`config.mk`:
```
export PLATFORM = asap7
export DESIGN_NAME = fetch_line_queue_flat
export DESIGN_NICKNAME = d
export VERILOG_FILES = /design/src/rtl/fetch_line_queue_if.sv /design/src/rtl/fetch_line_queue.sv /design/src/flat_wrapper.sv
export SDC_FILE = /design/constraint.sdc
export NUM_CORES = 1
export LEC_CHECK = 0
export ABC_AREA = 1
export BUFFER_PORTS_ARGS = -buffer_cell BUFx4_ASAP7_75t_R
export CORE_MARGIN = 1
export CORE_UTILIZATION = 35
export CORNER = BC
export CTS_BUF_LIST = BUFx8_ASAP7_75t_R
export CTS_CLUSTER_DIAMETER = 5
export DETAILED_ROUTE_END_ITERATION = 10
export GPL_TIMING_DRIVEN = 0
export PLACE_DENSITY = 0.61
export REMOVE_ABC_BUFFERS = 1
export SLEW_MARGIN = 20
export SYNTH_ARGS = -nofsm -noshare
export SYNTH_HDL_FRONTEND = slang
export SYNTH_SLANG_ARGS = --single-unit
```
`constraint.sdc`:
```
# times in ps, capacitances in fF
create_clock -name clk -period 375 [get_ports clk]
set_clock_uncertainty 20 [all_clocks]
set_input_delay 18.75 -clock clk [delete_from_list [all_inputs] [get_ports clk]]
set_output_delay 18.75 -clock clk [all_outputs]
set_load 1 [all_outputs]
```
`src/rtl/fetch_line_queue_if.sv`:
```
// Fetch front-end bundle: redirect input, SRAM line-read port and instruction-window output.
// Handshakes: a read is accepted when sram_cs && sram_gnt in the same cycle; an instruction is consumed when inst_valid && inst_ready in the same cycle.
interface fetch_line_queue_if;
  logic        redirect_valid;
  logic [31:0] redirect_pc;
  logic        sram_cs;
  logic [28:0] sram_addr;
  logic        sram_gnt;
  logic [63:0] sram_rdata;
  logic        inst_valid;
  logic        inst_ready;
  logic [31:0] inst_pc;
  logic [31:0] inst_win;
  logic        inst_is16;

  modport master (
    input  redirect_valid, redirect_pc, sram_gnt, sram_rdata, inst_ready,
    output sram_cs, sram_addr, inst_valid, inst_pc, inst_win, inst_is16
  );

  modport slave (
    output redirect_valid, redirect_pc, sram_gnt, sram_rdata, inst_ready,
    input  sram_cs, sram_addr, inst_valid, inst_pc, inst_win, inst_is16
  );
endinterface

```
`src/rtl/fetch_line_queue.sv`:
```
// Sequential 64-bit line prefetcher with a small line queue and a PC-aligned 32-bit instruction window.
// Straddling 32-bit instructions are assembled from the head and next queued lines.
module fetch_line_queue #(
  parameter logic [31:0] RESET_PC = 32'h0000_0000,
  parameter int          QDEPTH   = 2
) (
  input logic               clk,
  input logic               rstn,
  fetch_line_queue_if.master bus
);
  localparam int PW = $clog2(QDEPTH);
  localparam int CW = PW + 1;
  localparam logic [CW-1:0] QD = CW'(QDEPTH);

  logic [31:0]   pc;
  logic [28:0]   fetch_addr;
  logic [63:0]   q_data [QDEPTH];
  logic [28:0]   q_addr [QDEPTH];
  logic [PW-1:0] rd_ptr;
  logic [CW-1:0] count;
  logic          in_flight;
  logic [28:0]   flight_addr;
  logic          started;

  logic [PW-1:0] nx_ptr;
  logic [PW-1:0] wr_ptr;
  logic [63:0]   head;
  logic [63:0]   next;
  logic [28:0]   head_addr;
  logic          head_ok;
  logic          next_ok;
  logic [31:0]   win;
  logic          is16;
  logic          grant;
  logic          push;
  logic          consume;
  logic          pop;
  logic [31:0]   pc_step;

  assign nx_ptr    = rd_ptr + PW'(1);
  assign wr_ptr    = rd_ptr + count[PW-1:0];
  assign head      = q_data[rd_ptr];
  assign next      = q_data[nx_ptr];
  assign head_addr = q_addr[rd_ptr];
  assign head_ok   = (count != '0);
  assign next_ok   = (count >= CW'(2));

  always_comb begin
    win = head[31:0];
    case (pc[2:1])
      2'd0: win = head[31:0];
      2'd1: win = head[47:16];
      2'd2: win = head[63:32];
      2'd3: win = {(next_ok ? next[15:0] : 16'h0000), head[63:48]};
      default: win = head[31:0];
    endcase
  end

  assign is16 = (win[1:0] != 2'b11);

  // started keeps the request port quiet for the first edge after reset release.
  assign bus.sram_cs   = started && !bus.redirect_valid && ((count + CW'(in_flight)) < QD);
  assign bus.sram_addr = fetch_addr;

  assign bus.inst_valid = head_ok && (head_addr == pc[31:3]) &&
                          ((pc[2:1] != 2'b11) || is16 || next_ok);
  assign bus.inst_pc    = pc;
  assign bus.inst_win   = win;
  assign bus.inst_is16  = is16;

  assign grant   = bus.sram_cs && bus.sram_gnt;
  assign push    = in_flight && !bus.redirect_valid;
  assign consume = bus.inst_valid && bus.inst_ready && !bus.redirect_valid;
  assign pc_step = pc + (is16 ? 32'd2 : 32'd4);
  assign pop     = consume && (pc_step[31:3] != head_addr);

  always_ff @(posedge clk or negedge rstn) begin
    if (!rstn) begin
      pc          <= RESET_PC & ~32'h1;
      fetch_addr  <= RESET_PC[31:3];
      rd_ptr      <= '0;
      count       <= '0;
      in_flight   <= 1'b0;
      flight_addr <= '0;
      started     <= 1'b0;
    end else begin
      started <= 1'b1;
      if (bus.redirect_valid) begin
        // A return arriving this cycle is simply not pushed, which kills it.
        pc         <= bus.redirect_pc & ~32'h1;
        fetch_addr <= bus.redirect_pc[31:3];
        rd_ptr     <= '0;
        count      <= '0;
        in_flight  <= 1'b0;
      end else begin
        in_flight <= grant;
        if (grant) begin
          fetch_addr  <= fetch_addr + 29'd1;
          flight_addr <= fetch_addr;
        end
        if (consume) pc <= pc_step;
        if (pop) rd_ptr <= nx_ptr;
        case ({push, pop})
          2'b10:   count <= count + CW'(1);
          2'b01:   count <= count - CW'(1);
          default: count <= count;
        endcase
      end
    end
  end

  always_ff @(posedge clk) begin
    if (push) begin
      q_data[wr_ptr] <= bus.sram_rdata;
      q_addr[wr_ptr] <= flight_addr;
    end
  end
endmodule

```
`src/flat_wrapper.sv`:
```
// flat-port wrapper written by rule: the top's interface ports become plain ports
module fetch_line_queue_flat 
#(
  parameter logic [31:0] RESET_PC = 32'h0000_0000,
  parameter int          QDEPTH   = 2
)
  (clk, rstn, bus_redirect_valid, bus_redirect_pc, bus_sram_gnt, bus_sram_rdata, bus_inst_ready, bus_sram_cs, bus_sram_addr, bus_inst_valid, bus_inst_pc, bus_inst_win, bus_inst_is16);
  fetch_line_queue_if bus_i ();
  input logic clk;
  input logic rstn;
  input wire logic [$bits(bus_i.redirect_valid)-1:0] bus_redirect_valid;
  input wire logic [$bits(bus_i.redirect_pc)-1:0] bus_redirect_pc;
  input wire logic [$bits(bus_i.sram_gnt)-1:0] bus_sram_gnt;
  input wire logic [$bits(bus_i.sram_rdata)-1:0] bus_sram_rdata;
  input wire logic [$bits(bus_i.inst_ready)-1:0] bus_inst_ready;
  output wire logic [$bits(bus_i.sram_cs)-1:0] bus_sram_cs;
  output wire logic [$bits(bus_i.sram_addr)-1:0] bus_sram_addr;
  output wire logic [$bits(bus_i.inst_valid)-1:0] bus_inst_valid;
  output wire logic [$bits(bus_i.inst_pc)-1:0] bus_inst_pc;
  output wire logic [$bits(bus_i.inst_win)-1:0] bus_inst_win;
  output wire logic [$bits(bus_i.inst_is16)-1:0] bus_inst_is16;
  assign bus_i.redirect_valid = bus_redirect_valid;
  assign bus_i.redirect_pc = bus_redirect_pc;
  assign bus_i.sram_gnt = bus_sram_gnt;
  assign bus_i.sram_rdata = bus_sram_rdata;
  assign bus_i.inst_ready = bus_inst_ready;
  assign bus_sram_cs = bus_i.sram_cs;
  assign bus_sram_addr = bus_i.sram_addr;
  assign bus_inst_valid = bus_i.inst_valid;
  assign bus_inst_pc = bus_i.inst_pc;
  assign bus_inst_win = bus_i.inst_win;
  assign bus_inst_is16 = bus_i.inst_is16;
  fetch_line_queue #(.RESET_PC(RESET_PC), .QDEPTH(QDEPTH)) u_core (.clk(clk), .rstn(rstn), .bus(bus_i));
endmodule
```
# Word-level counts from Yosys, hierarchy flattened
# Memory sizes are Yosys's and may differ from the RTL's.
# Index checks and enable logic that the tools add are counted.
totals:
  ff_bits: 95
  latchBits: 0
  ramBits: 186
  mem_bits_ro: 0
  inputBits: 101
  output_inout_bits: 96
  wordCells: 61
  n_memories: 2
mem_list:
  columns: ["memory", "depth", "word_bits", "rd", "rd_clocked_by_memory_dff", "write_ports", "line_no", "source"]
  rows:
  - ["u_core.q_data", 2, 64, 2, 0, 1, "fetch_line_queue.sv:17", "logic [63:0] q_data [QDEPTH];"]
  - ["u_core.q_addr", 2, 29, 1, 0, 1, "fetch_line_queue.sv:18", "logic [28:0] q_addr [QDEPTH];"]
classes:
  n_addsub: 7
  n_mul: 0
  div_mod_pow: 0
  n_lt_le_gt_ge: 2
  n_eq_ne: 9
  shift: 0
  n_mux: 14
  n_bitwise: 1
  reduce_logical: 19
op_table:
  columns: ["cell", "count"]
  rows:
  - ["32-bit case mux with 4 select lines", 1]
  - ["32-bit two-way mux", 2]
  - ["29-bit two-way mux", 2]
  - ["32-bit adder", 1]
  - ["29-bit by 1-bit adder with 29-bit output (second input constant)", 1]
  - ["29-bit equality test", 1]
  - ["29-bit inequality test", 1]
  - ["16-bit two-way mux", 1]
  - ["1-bit logical AND", 9]
  - ["2-bit nonzero test", 4]
  - ["2-bit equality test (second input constant)", 3]
  - ["1-bit two-way mux", 5]
  - ["2-bit by 1-bit equality test with 1-bit output (second input constant)", 2]
  - ["2-bit inequality test (second input constant)", 2]
  - ["2-bit case mux with 2 select lines", 1]
  - ["3-bit two-way mux", 1]
  - ["3-bit nonzero test", 1]
  - ["2-bit by 1-bit adder with 2-bit output", 1]
  - ["2-bit by 1-bit adder with 2-bit output (second input constant)", 1]
  - ["2-bit greater-or-equal comparator (second input constant)", 1]
  - ["2-bit logical NOT", 1]
  - ["1-bit logical OR", 2]
  - ["2-bit less-than comparator (second input constant)", 1]
  - ["2-bit two-way mux", 1]
  - ["other kinds (6)", 6]

# Logic depth before layout (Yosys ltp)
# Gate-level depths: netlist of run 1.
# An unclocked memory read counts as a cell.
logic_depth:
  word_depth: 14
  mapped_depth: 23
  mapped_depth_nobuf: 21

# Worst setup path after synthesis of run 1
# No wires, ideal clock.
synth_timing:
  kind: "reg-to-reg"
  startpoint: "register u_core.rd_ptr"
  endpoint: "register u_core.count[0]"
  setup_ps: 15.0
  arrival_time_ps: 349.9
  required_time_ps: 340.0
  setup_slack_ps: -9.8
  stages_incl_launch_ff: 22
  n_path_buf: 2
  synth_period_minus_slack_ps: 384.8
  cell_sequence: "DFFASRHQNx1 -> BUFx6f -> INVx5 -> BUFx4f -> NOR2x1 -> OAI21x1 -> NAND2x1 -> NOR2x1 -> OAI21x1 -> NAND3x2 -> NOR2x2 -> NAND2x1 -> XNOR2x2 -> NAND2x1 -> NOR2x1 -> NAND2x1 -> NOR2x1 -> AOI21x1 -> NAND2x2 -> INVx2 -> OAI21x1 -> NAND2x1"
synth_between:
  elab_chain_len: 12
  elab_cells_between_ends: 20
  cone_classes: "add/sub (1); eq/ne (5); mux (4); reduce/logical (8); memory (2)"
synth_lines:
  columns: ["item", "line_no", "source"]
  rows:
  - ["start: declaration", "fetch_line_queue.sv:19", "logic [PW-1:0] rd_ptr;"]
  - ["start signal: assignment", "fetch_line_queue.sv:102", "if (pop) rd_ptr <= nx_ptr;"]
  - ["parallel branches: the longest is 8 deep, another holds memory read 2 x 64 bit", null, null]
  - ["1-bit logical AND *", "fetch_line_queue.sv:75", "assign pop = consume && (pc_step[31:3] != head_addr);"]
  - ["2-bit by 1-bit equality test with 1-bit output / 2-bit equality test (equally long branches)", "fetch_line_queue.sv:103", "case ({push, pop})"]
  - ["2-bit case mux with 2 select lines", "fetch_line_queue.sv:103", null]
  - ["2-bit two-way mux", "fetch_line_queue.sv:88", "if (bus.redirect_valid) begin"]
  - ["end signal: assignment", "fetch_line_queue.sv:104", "2'b10: count <= count + CW'(1);"]
  - ["end signal: assignment", "fetch_line_queue.sv:105", "2'b01: count <= count - CW'(1);"]
  - ["end signal: assignment", "fetch_line_queue.sv:106", "default: count <= count;"]
  - ["end: declaration", "fetch_line_queue.sv:20", "logic [CW-1:0] count;"]
# Mark *: on every way between the ends.
# A chain may end at the register's enable or synchronous reset.

# Worst setup path after layout of run 1
layout_timing:
  startpoint: "register u_core.rd_ptr"
  endpoint: "register u_core.count[1]"
# Same word-level chain as after synthesis.

==> impl_results.md, run 1 <==
- Total number of vias: 20,610
- Number of H-tree levels: 2
- Share of cells above drive strength 1: 44.1%
- Failing checks: negative setup slack
- Pwr/cell area: 17,600 nW/um^2
- Compound-gate portion of the synthesized area: 22.3%
- Max Cap Viol: 0
- Top sig layer: M5
- Ant diodes: 0
- Pre-antenna DRT Iters: 4
- Leak: 211 nW
- Total wire length: 6840 um
- Period minus WS final: 404 ps
- Syn Inst Count: 1,986
- Register area: 89.9 um^2
- Layout net count: 2,903
- CTS Sinks: 280
- Max Freq: 2.48 GHz
- Footprint of the multi-input gates: 136 um^2
- Combinational family with the most area after synthesis: simple AND/OR/NAND/NOR gates
- Final setup fails: 23
- Clock buffer count from CTS: 45
- Final Util: 48.1%
- Simple-gate portion of the synthesized area: 27.4%
- Placed cell count: 2,430
- Vias in the first global route: 19,505
- Initial DRC Count: 308
- Final instance area: 332 um^2
- Setup crit start kind: flip-flop
- Synth cell types: 42
- Leading cell type in the layout, fill and taps excluded: BUFx2
- Critical Path RT: 408 ps
- RSZ-0062 raised after global routing: yes
- Clock slew at reported path FFs: 12 ps
- Fin worst setup slack: -28.6 ps
- Adder-cell share of the synthesized area: 0%
- Crit path DAT: 436 ps
- Die ar.: 805 um^2
- Endpoint class of the critical path: flip-flop
- Most frequent cells in the layout: 484 x BUFx2, 263 x INVx1, 248 x NOR2x1, 231 x AO21x1, 209 x NAND2x1
- Gr usage total: 10.1%
- GR Overflow Total: 0
- M2 wire length: 2570 um
- Cell area after synthesis: 244 um^2
- Area grow syn2layout: 36.2%
- Synth Register Bits: 280
- DRC: 0
- Cell Area, Placed: 272 um^2
- Slew Viols, Final: 0
- DR WL M4: 657 um
- Final RePlAce weighted congestion: 0.569
- DR WL/cell: 2.22 um
- Hold Slack: 2.09 ps
- VDD IR-drop max: 7.12 mV
- CP Class: reg2reg
- First-pass GRT wire length: 10,300 um
- Non-Filler Instances: 3,082
- Input/output buffers: 194
- Worst slew pin tran: 163 ps
- ANT nets after route: 0
- HPWL Detailed: 4340 um
- Register area share after synthesis: 36.9%
- Slew margin rel.: 48.9%
- Outcome: finished with violations
- Clock Tree Root: BUFx8
- Final hold violations: 0
- M3 WL: 3440 um
- Die extent in x: 28.4 um
- IO Count: 197
- Pin count of the biggest net entering global routing: 95
- Crit path max fanout: 7
- Core Rows: 97
- Avg Vias per Cell: 6.69
- Fillers: 3,549
- CTS tree: done
- Tcrit/Tclk final: 108%
- Worst skew pair latency: 66 ps
- Die Y: 28.4 um
- Syn Area/Cell: 0.123 um^2
- Core area: 690 um^2
- Ys Warns: 1
- Xor-xnor portion of the synthesized cell area: 4.95%
- CTS max path bufs: 3
- Initial core utilization: 35.3%
- Setup TNS: -198 ps
- Tightest Hold Check Type: in2async
path summary, 6_finish.rpt:
path                                      start                  endpoint  slack [ps]  depth (start not counted)
min                                        rstn   u_core.bus.sram_addr[9]           2                          6
min reg2reg                u_core.q_data[0][41]      u_core.q_data[0][41]          25                          2
min in group clk              bus_sram_rdata[0]       u_core.q_data[1][0]           4                          7
max in group asynchronous                  rstn  u_core.bus.sram_addr[22]         277                          6
max reg2reg                       u_core.rd_ptr           u_core.count[1]         -29                         24
max                               u_core.rd_ptr           u_core.count[1]         -29                         24
critical path, stage by stage (launching register included):
cell	delay, ps
DFFASRHQNx1	48
BUFx10	22
BUFx16f	15
CKINVDCx16	9
NOR2x2	10
OAI21x1	11
NAND2x1	9
NOR2x1	10
OAI21x1	9
BUFx6f	16
NAND3x2	11
BUFx6f	18
NOR2x2	19
NAND3x1	19
INVx1	10
NOR2x1	10
NAND2x1	8
NOR2x1	9
NAND2x1	8
NOR2x1	9
AOI21x1	15
BUFx6f	18
OAI21x1	11
NAND3x1	11
NAND2x1	10
where the power goes:
part	internal, mW	leakage, nW	switching [mW]
registers	1.83	38.2	0.301
logic	1.39	164	1.11
clock network	0.669	9.72	0.530
routing by layer:
layer / track usage (%) / vias to the layer above
M1: - / 7962
M2: 22.9 / 11422
M3: 21.5 / 1044
M4: 2.45 / 182
M5: 1.82 / 0
M6: 0 / 0
M7: 0 / -
cell families after synthesis:
logic type | after synthesis
XOR/XNOR | 75
other | 2
buffers and inverters | 380
flip-flops | 280
AND/OR/NAND/NOR | 718
AO/OA/AOI/OAI | 531
registers in the layout, indices dropped and copies added (netlist names):
signal,flops
u_core.count,2
u_core.q_addr,58
u_core.started,1
u_core.bus.inst_pc,31
u_core.flight_addr,29
u_core.bus.sram_addr,29
u_core.rd_ptr,1
u_core.q_data,128
u_core.in_flight,1
what timing repair did:
action	CTS	global route
pin swaps	25	14
hold buffers	485	0
hold endpoints to repair	314	0
cloned	12	2
setup buffers	53	19
setup endpoints to repair	125	63
per-stage QoR:
| stage | setup slack, ps | power (mW) |
|---|---|---|
| 3_3_place_gp | -931 | 4.39 |
| 5_1_grt | -42.3 | 6.02 |
| 2_1_floorplan | -668 | 3.99 |
| 4_1_cts | -26.9 | 5.81 |
| 6_report | -28.6 | 5.83 |
| 3_5_place_dp | -238 | 4.38 |
area by class of cell:
| class | count | share of cell area (%) |
|---|---|---|
| tie | 96 | 1.27 |
| timing repair inverter | 3 | 0.106 |
| clock inverter | 32 | 0.897 |
| clock buffer | 52 | 2.74 |
| tap | 243 | 2.14 |
| timing repair buffer | 777 | 20.9 |
| inverter | 270 | 3.81 |
| multi-input combinational | 1329 | 41.0 |
| sequential | 280 | 27.1 |
synthesized netlist by cell type, drive strengths merged:
cell type | number | share of area [%]
BUF | 110 | 3.5
OA211 | 5 | 0.24
INV | 270 | 4.9
AO21 | 231 | 8.3
XOR2 | 68 | 4.5
XNOR2 | 7 | 0.46
NAND3 | 22 | 1.5
AOI211 | 1 | 0.072
TIELO | 1 | 0.018
AO22 | 3 | 0.16
OR3 | 3 | 0.11
OR4 | 21 | 0.88
AO221 | 33 | 2.0
OA22 | 1 | 0.060
DFFASRHQN | 94 | 15
AND4 | 17 | 0.71
OA21 | 165 | 6.9
AO32 | 8 | 0.38
TIEHI | 1 | 0.018
NOR2 | 271 | 9.9
AOI22 | 3 | 0.18
AND5 | 1 | 0.048
NAND2 | 221 | 8.0
OAI22 | 9 | 0.54
AND3 | 65 | 2.3
AOI221 | 1 | 0.084
AOI21 | 32 | 1.5
OAI21 | 39 | 1.9
NOR3 | 11 | 0.78
DFFHQN | 186 | 22
AND2 | 86 | 3.1
Power figures use the tool's default switching activity.
==> run 2: changes to the inputs <==
Settings changed: CORE_UTILIZATION 35 to 47, PLACE_DENSITY 0.61 to 0.75.
==> run 2 against run 1 <==
Compared with the run above: the run still ends with negative setup slack unresolved; non-clock buffer count shrank 2; die area shrank 24%; fmax grew 0.23%; setup slack gained 0.92 ps; utilization grew 16 points; clock power is essentially flat; routed wire length shrank 2.9%; sequential power is essentially flat; critical path type unchanged; largest power group unchanged.
==> impl_results.md, run 2 (synthesis gave the netlist of run 1 again) <==
- Max Cap Viol: 0
- Clock Tree Root: BUFx8
- Reg2Reg Setup Slack: -28 ps
- Layout net count: 2,900
- Final hold violations: 0
- Leak: 213 nW
- RSZ-0062 raised after global routing: yes
- Crit path max fanout: 7
- DR WL/cell: 2.21 um
- Final setup fails: 14
- Logic pwr share: 43.2%
- Hold path depth: 7
- Clock share of power: 20.1%
- Crit path DAT: 432 ps
- Cell Area, Placed: 270 um^2
- Vias in the first global route: 19,794
- Input/output buffers: 194
- Initial core utilization: 47.2%
- Core Rows: 84
- Setup crit start kind: flip-flop
- Max FFs per register: 128
- CTS tree: done
- Pre-antenna DRT Iters: 4
- Clock slew at reported path FFs: 11 ps
- Clock buffer count from CTS: 45
- Hold path start: bus_sram_rdata[32]
- Area grow syn2layout: 35.3%
- Sequential group share of total power: 36.7%
- Most flop-heavy register: u_core.q_data
- ANT nets after route: 0
- Final RePlAce weighted congestion: 0.583
- Initial DRC Count: 363
- Outcome: finished with violations
- Reg-to-reg critical path startpoint: u_core.rd_ptr
- Final instance area: 329 um^2
- CP top delay family: simple AND/OR/NAND/NOR gates
- Internal power: 3.90 mW
- CP Class: reg2reg
- Die ar.: 613 um^2
- Avg Vias per Cell: 6.92
- Leading cell type in the layout, fill and taps excluded: BUFx2
- Slowest CP cell: DFFASRHQNx1
- Core area: 516 um^2
- Switching pwr: 1.93 mW
- Hold Crit Endpoint: u_core.q_data[1][32]
- Critical Path RT: 404 ps
- Die extent in x: 24.8 um
- Largest stage delay, worst path: 50 ps
- Worst r2r dst: u_core.count[1]
- CTS Sinks: 280
- First-pass GRT wire length: 10,100 um
- CTS max path bufs: 3
- Pwr/cell area: 17,700 nW/um^2
- Endpoint class of the critical path: flip-flop
- IO Count: 197
- Sw Share: 33.1%
- Total wire length: 6640 um
- Tightest Hold Check Type: in2reg
- Number of H-tree levels: 2
- Worst skew pair latency: 66 ps
- Worst slew pin tran: 218 ps
- Fillers: 2,529
- GR Overflow Total: 0
- Slew Viols, Final: 0
- Tcrit/Tclk final: 107%
- VDD IR-drop max: 4.72 mV
- R2R cell count: 24
- CP cell instances: BUFx6f > BUFx12f > BUFx12f > NOR2x2 > OAI21x1 > NAND2x1 > NOR2x1 > OAI21x1 > BUFx6f > NAND3x2 > BUFx6f > NOR2x2 > AND2x2 > NOR2x1 > INVx1 > NAND2x1 > NOR2x1 > NAND2x1 > NOR2x1 > AOI21x1 > BUFx3 > OAI21x1 > NAND3x1 > NAND2x1
- HPWL Detailed: 4000 um
- Total number of vias: 20,772
- Slew margin rel.: 31.8%
- Period minus WS final: 403 ps
- Gr usage total: 12.8%
- Pin count of the biggest net entering global routing: 95
- Number of buffers and inverters on the critical path: 7
- Ant diodes: 0
- Most frequent cells in the layout: 460 x BUFx2, 259 x INVx1, 246 x NOR2x1, 226 x AO21x1, 210 x NAND2x1
- Fin worst setup slack: -27.6 ps
- DRC: 0
- Share of cells above drive strength 1: 44.4%
- Failing checks: negative setup slack
- Setup TNS: -89.3 ps
- Die Y: 24.8 um
- Max Freq: 2.48 GHz
run 2: metrics by stage:
step	power [mW]	hold slack, ps	worst slack, ps	utilization (%)	instances
2_1_floorplan	3.99	-18.2	-668	-	1970
3_3_place_gp	4.37	19.2	-903	51.2	2332
3_5_place_dp	4.36	19.3	-206	52.4	2357
4_1_cts	5.76	0.0847	-22.4	63.2	2970
5_1_grt	5.99	0.263	-37.1	63.9	3002
6_report	5.83	3.00	-27.6	63.9	3002
run 2: worst max path at each step:
| stage | from | to | slack [ps] | depth (start not counted) |
|---|---|---|---|---|
| floorplan | u_core.rd_ptr | u_core.q_addr[0][10] | -668 | 5 |
| global placement | u_core.rd_ptr | u_core.q_addr[0][9] | -903 | 5 |
| detailed placement | u_core.bus.inst_pc[2] | u_core.count[0] | -206 | 18 |
| CTS | u_core.rd_ptr | u_core.count[1] | -22 | 24 |
| global route | u_core.rd_ptr | u_core.count[1] | -37 | 24 |
| finish | u_core.rd_ptr | u_core.count[1] | -28 | 24 |
run 2: cell type report:
class	count	area, um^2	share of cell area, %
multi-input cells	1328	136	41.3
flip-flops and latches	280	89.9	27.3
repair buffers	775	69.5	21.1
inverters	270	12.7	3.84
clock buffers	52	9.10	2.76
well taps	168	4.90	1.49
tie cells	96	4.20	1.27
clock inverters	30	2.67	0.810
repair inverters	3	0.350	0.106
run 2: power groups by stage:
| stage | clock, mW | sequential (mW) | combinational [mW] |
|---|---|---|---|
| 2_1_floorplan | 0 | 2.13 | 1.86 |
| 3_3_place_gp | 0 | 2.15 | 2.22 |
| 3_5_place_dp | 0 | 2.16 | 2.20 |
| 4_1_cts | 1.18 | 2.14 | 2.45 |
| 5_1_grt | 1.22 | 2.16 | 2.61 |
| 6_report | 1.17 | 2.14 | 2.52 |
run 2: tightest hold or removal path: stages:
cell and delay [ps]:
BUFx2 10, BUFx4 17, BUFx2 13, INVx1 5, BUFx2 13, NOR2x1 8, AO21x1 13
run 2: what timing repair did:
action,in CTS,in global routing
pin swaps,35,40
setup buffers,69,27
endpoints found under the hold margin,313,6
hold buffers,457,5
setup endpoints to repair,122,75
gates cloned,7,3
run 2: layer usage:
metal	up-vias	GRT usage, %	routed length, um
M1	7953	-	-
M2	11283	27.4	2240
M3	1351	28.5	3490
M4	183	3.53	734
M5	2	2.36	180
M6	0	0	2
M7	-	0	0
==> run 3: changes to the inputs <==
Settings changed: PLACE_DENSITY 0.75 to 0.73.
Clock period 375 ps to 460 ps, I/O delays scaled along.
==> run 3 against run 2 <==
Compared with the run above: the run now ends clean; routed wire length down 5.4%; global-route usage down 0.59 points; die area unchanged; sequential power down 19%; power down 18%; final area down 3.6%; largest power group unchanged; highest routed layer is now M5.
==> impl_results.md, run 3 (synthesis gave the netlist of run 1 again) <==
- Final instance area: 318 um^2
- Tcrit/Tclk final: 97.5%
- Outcome: complete, no violations
- Max Freq: 2.23 GHz
- Input/output buffers: 194
- GR Overflow Total: 0
- Period minus WS final: 448 ps
- Slowest CP cell: DFFASRHQNx1
- Setup TNS: 0 ps
- Final RePlAce weighted congestion: 0.569
- HPWL Detailed: 4030 um
- Initial DRC Count: 319
- Final hold violations: 0
- Share of cells above drive strength 1: 40.5%
- Core Rows: 84
- Number of H-tree levels: 2
- Layout net count: 2,773
- DR WL/cell: 2.18 um
- Reg2Reg Setup Slack: 12 ps
- Area grow syn2layout: 30.4%
- Pin count of the biggest net entering global routing: 63
- Worst setup path end: u_core.count[0]
- M4 GRT Util: 2.78%
- Leak: 199 nW
- VDD IR-drop max: 3.72 mV
- Reg-to-reg critical path startpoint: u_core.rd_ptr
- Clock Tree Root: BUFx8
- CP top delay family: simple AND/OR/NAND/NOR gates
- Clock buffer count from CTS: 50
- Worst setup path start: u_core.rd_ptr
- Total number of vias: 19,999
- Levels on crit path: 23
- Pwr/cell area: 15,000 nW/um^2
- Tot Pwr: 4.76 mW
- First-pass GRT wire length: 9660 um
- Gr usage total: 12.2%
- Clock slew at reported path FFs: 11 ps
- Core area: 516 um^2
- CTS tree: done
- Most flop-heavy register: u_core.q_data
- Initial core utilization: 47.2%
- Leading cell type in the layout, fill and taps excluded: BUFx2
- Ant diodes: 0
- Worst r2r dst: u_core.count[0]
- Slew Viols, Final: 0
- R2R cell count: 23
- Worst path most repeated cell: NOR2x1
- Crit path DAT: 477 ps
- Endpoint class of the critical path: flip-flop
- CTS max path bufs: 3
- Number of buffers and inverters on the critical path: 6
- Die ar.: 613 um^2
- M3 usage: 27.2%
- Grt M2 use: 26.2%
- Most frequent cells in the layout: 401 x BUFx2, 269 x INVx1, 260 x NOR2x1, 231 x AO21x1, 212 x NAND2x1
- DRC: 0
- Die extent in x: 24.8 um
- Max Cap Viol: 0
- Setup crit start kind: flip-flop
- Final setup fails: 0
- CP cell instances: BUFx6f > BUFx12f > CKINVDCx16 > NOR2x2 > OAI21x1 > NAND2x1 > NOR2x1 > OAI21x1 > BUFx6f > NAND3x2 > BUFx3 > NOR2x1 > XOR2x2 > NOR2x1 > NAND2x1 > NOR2x1 > NAND2x1 > NOR2x1 > AOI21x1 > NAND2x2 > INVx2 > OAI21x1 > NAND2x1
- Critical Path RT: 489 ps
- Max FFs per register: 128
- Vias in the first global route: 18,984
- Worst slew pin tran: 157 ps
- RSZ-0062 raised after global routing: no
- Pre-antenna DRT Iters: 4
- Worst skew pair latency: 67 ps
- ANT nets after route: 0
- Avg Vias per Cell: 6.94
- Crit path max fanout: 31
- CP Class: reg2reg
- Total wire length: 6280 um
- Tightest Hold Check Type: in2reg
- CTS Sinks: 280
- Largest stage delay, worst path: 45 ps
- Slew margin rel.: 50.9%
- IO Count: 197
- Cell Area, Placed: 270 um^2
- Final Util: 61.6%
- Most Crowded Layer GR: M3
- Die Y: 24.8 um
[run 3: worst min-delay path, stage by stage]
cell and delay (ps):
BUFx2 10, BUFx4 17, BUFx2 12, AND2x2 14
AO21x1 13, AO21x1 13
[run 3: per-stage QoR]
step           setup slack, ps  cells  hold WS [ps]
2_1_floorplan             -583   1970         -13.9
3_3_place_gp              -821   2332          23.5
3_5_place_dp              -122   2357          23.6
4_1_cts                  0.317   2869        0.0183
5_1_grt                  0.500   2880        0.0418
6_report                  11.5   2880          3.42
[run 3: metal layers]
| metal | wire length [um] | vias up |
|---|---|---|
| M1 | - | 7704 |
| M2 | 2170 | 10891 |
| M3 | 3260 | 1212 |
| M4 | 668 | 192 |
| M5 | 179 | 0 |
| M6 | 0 | 0 |
| M7 | 0 | - |
[run 3: timing repair]
item,in CTS,in global routing
setup endpoints to repair,67,16
setup buffers,17,8
cloned,2,2
pin swaps,7,5
hold buffers,401,1
hold endpoints to repair,311,1
[run 3: layout make-up]
type / instances / area, um^2
fill: 2623 / 198
multi-input combinational: 1327 / 134
sequential: 280 / 89.9
timing repair buffer: 646 / 58.1
inverter: 270 / 12.4
clock buffer: 56 / 9.80
tap: 168 / 4.90
tie: 96 / 4.20
clock inverter: 36 / 3.65
timing repair inverter: 1 / 0.117
[run 3: worst min path at each step]
stage | start | to | slack, ps | cells after the start
finish | bus_redirect_pc[25] | u_core.bus.sram_addr[22] | 3 | 6
global route | bus_sram_rdata[59] | u_core.q_data[0][59] | 0.04 | 6
CTS | bus_redirect_pc[13] | u_core.bus.sram_addr[10] | 0.02 | 6
detailed placement | bus_redirect_pc[13] | u_core.bus.sram_addr[10] | 24 | 2
global placement | bus_redirect_pc[16] | u_core.bus.sram_addr[13] | 24 | 2
floorplan | rstn | u_core.bus.inst_pc[10] | -14 | 0
[run 3: power breakdown]
| part | total [mW] | leakage (nW) | internal [mW] | switching [mW] |
|---|---|---|---|---|
| clock network | 1.05 | 10.7 | 0.592 | 0.456 |
| registers | 1.74 | 38.2 | 1.49 | 0.245 |
| logic | 1.97 | 150 | 1.09 | 0.880 |
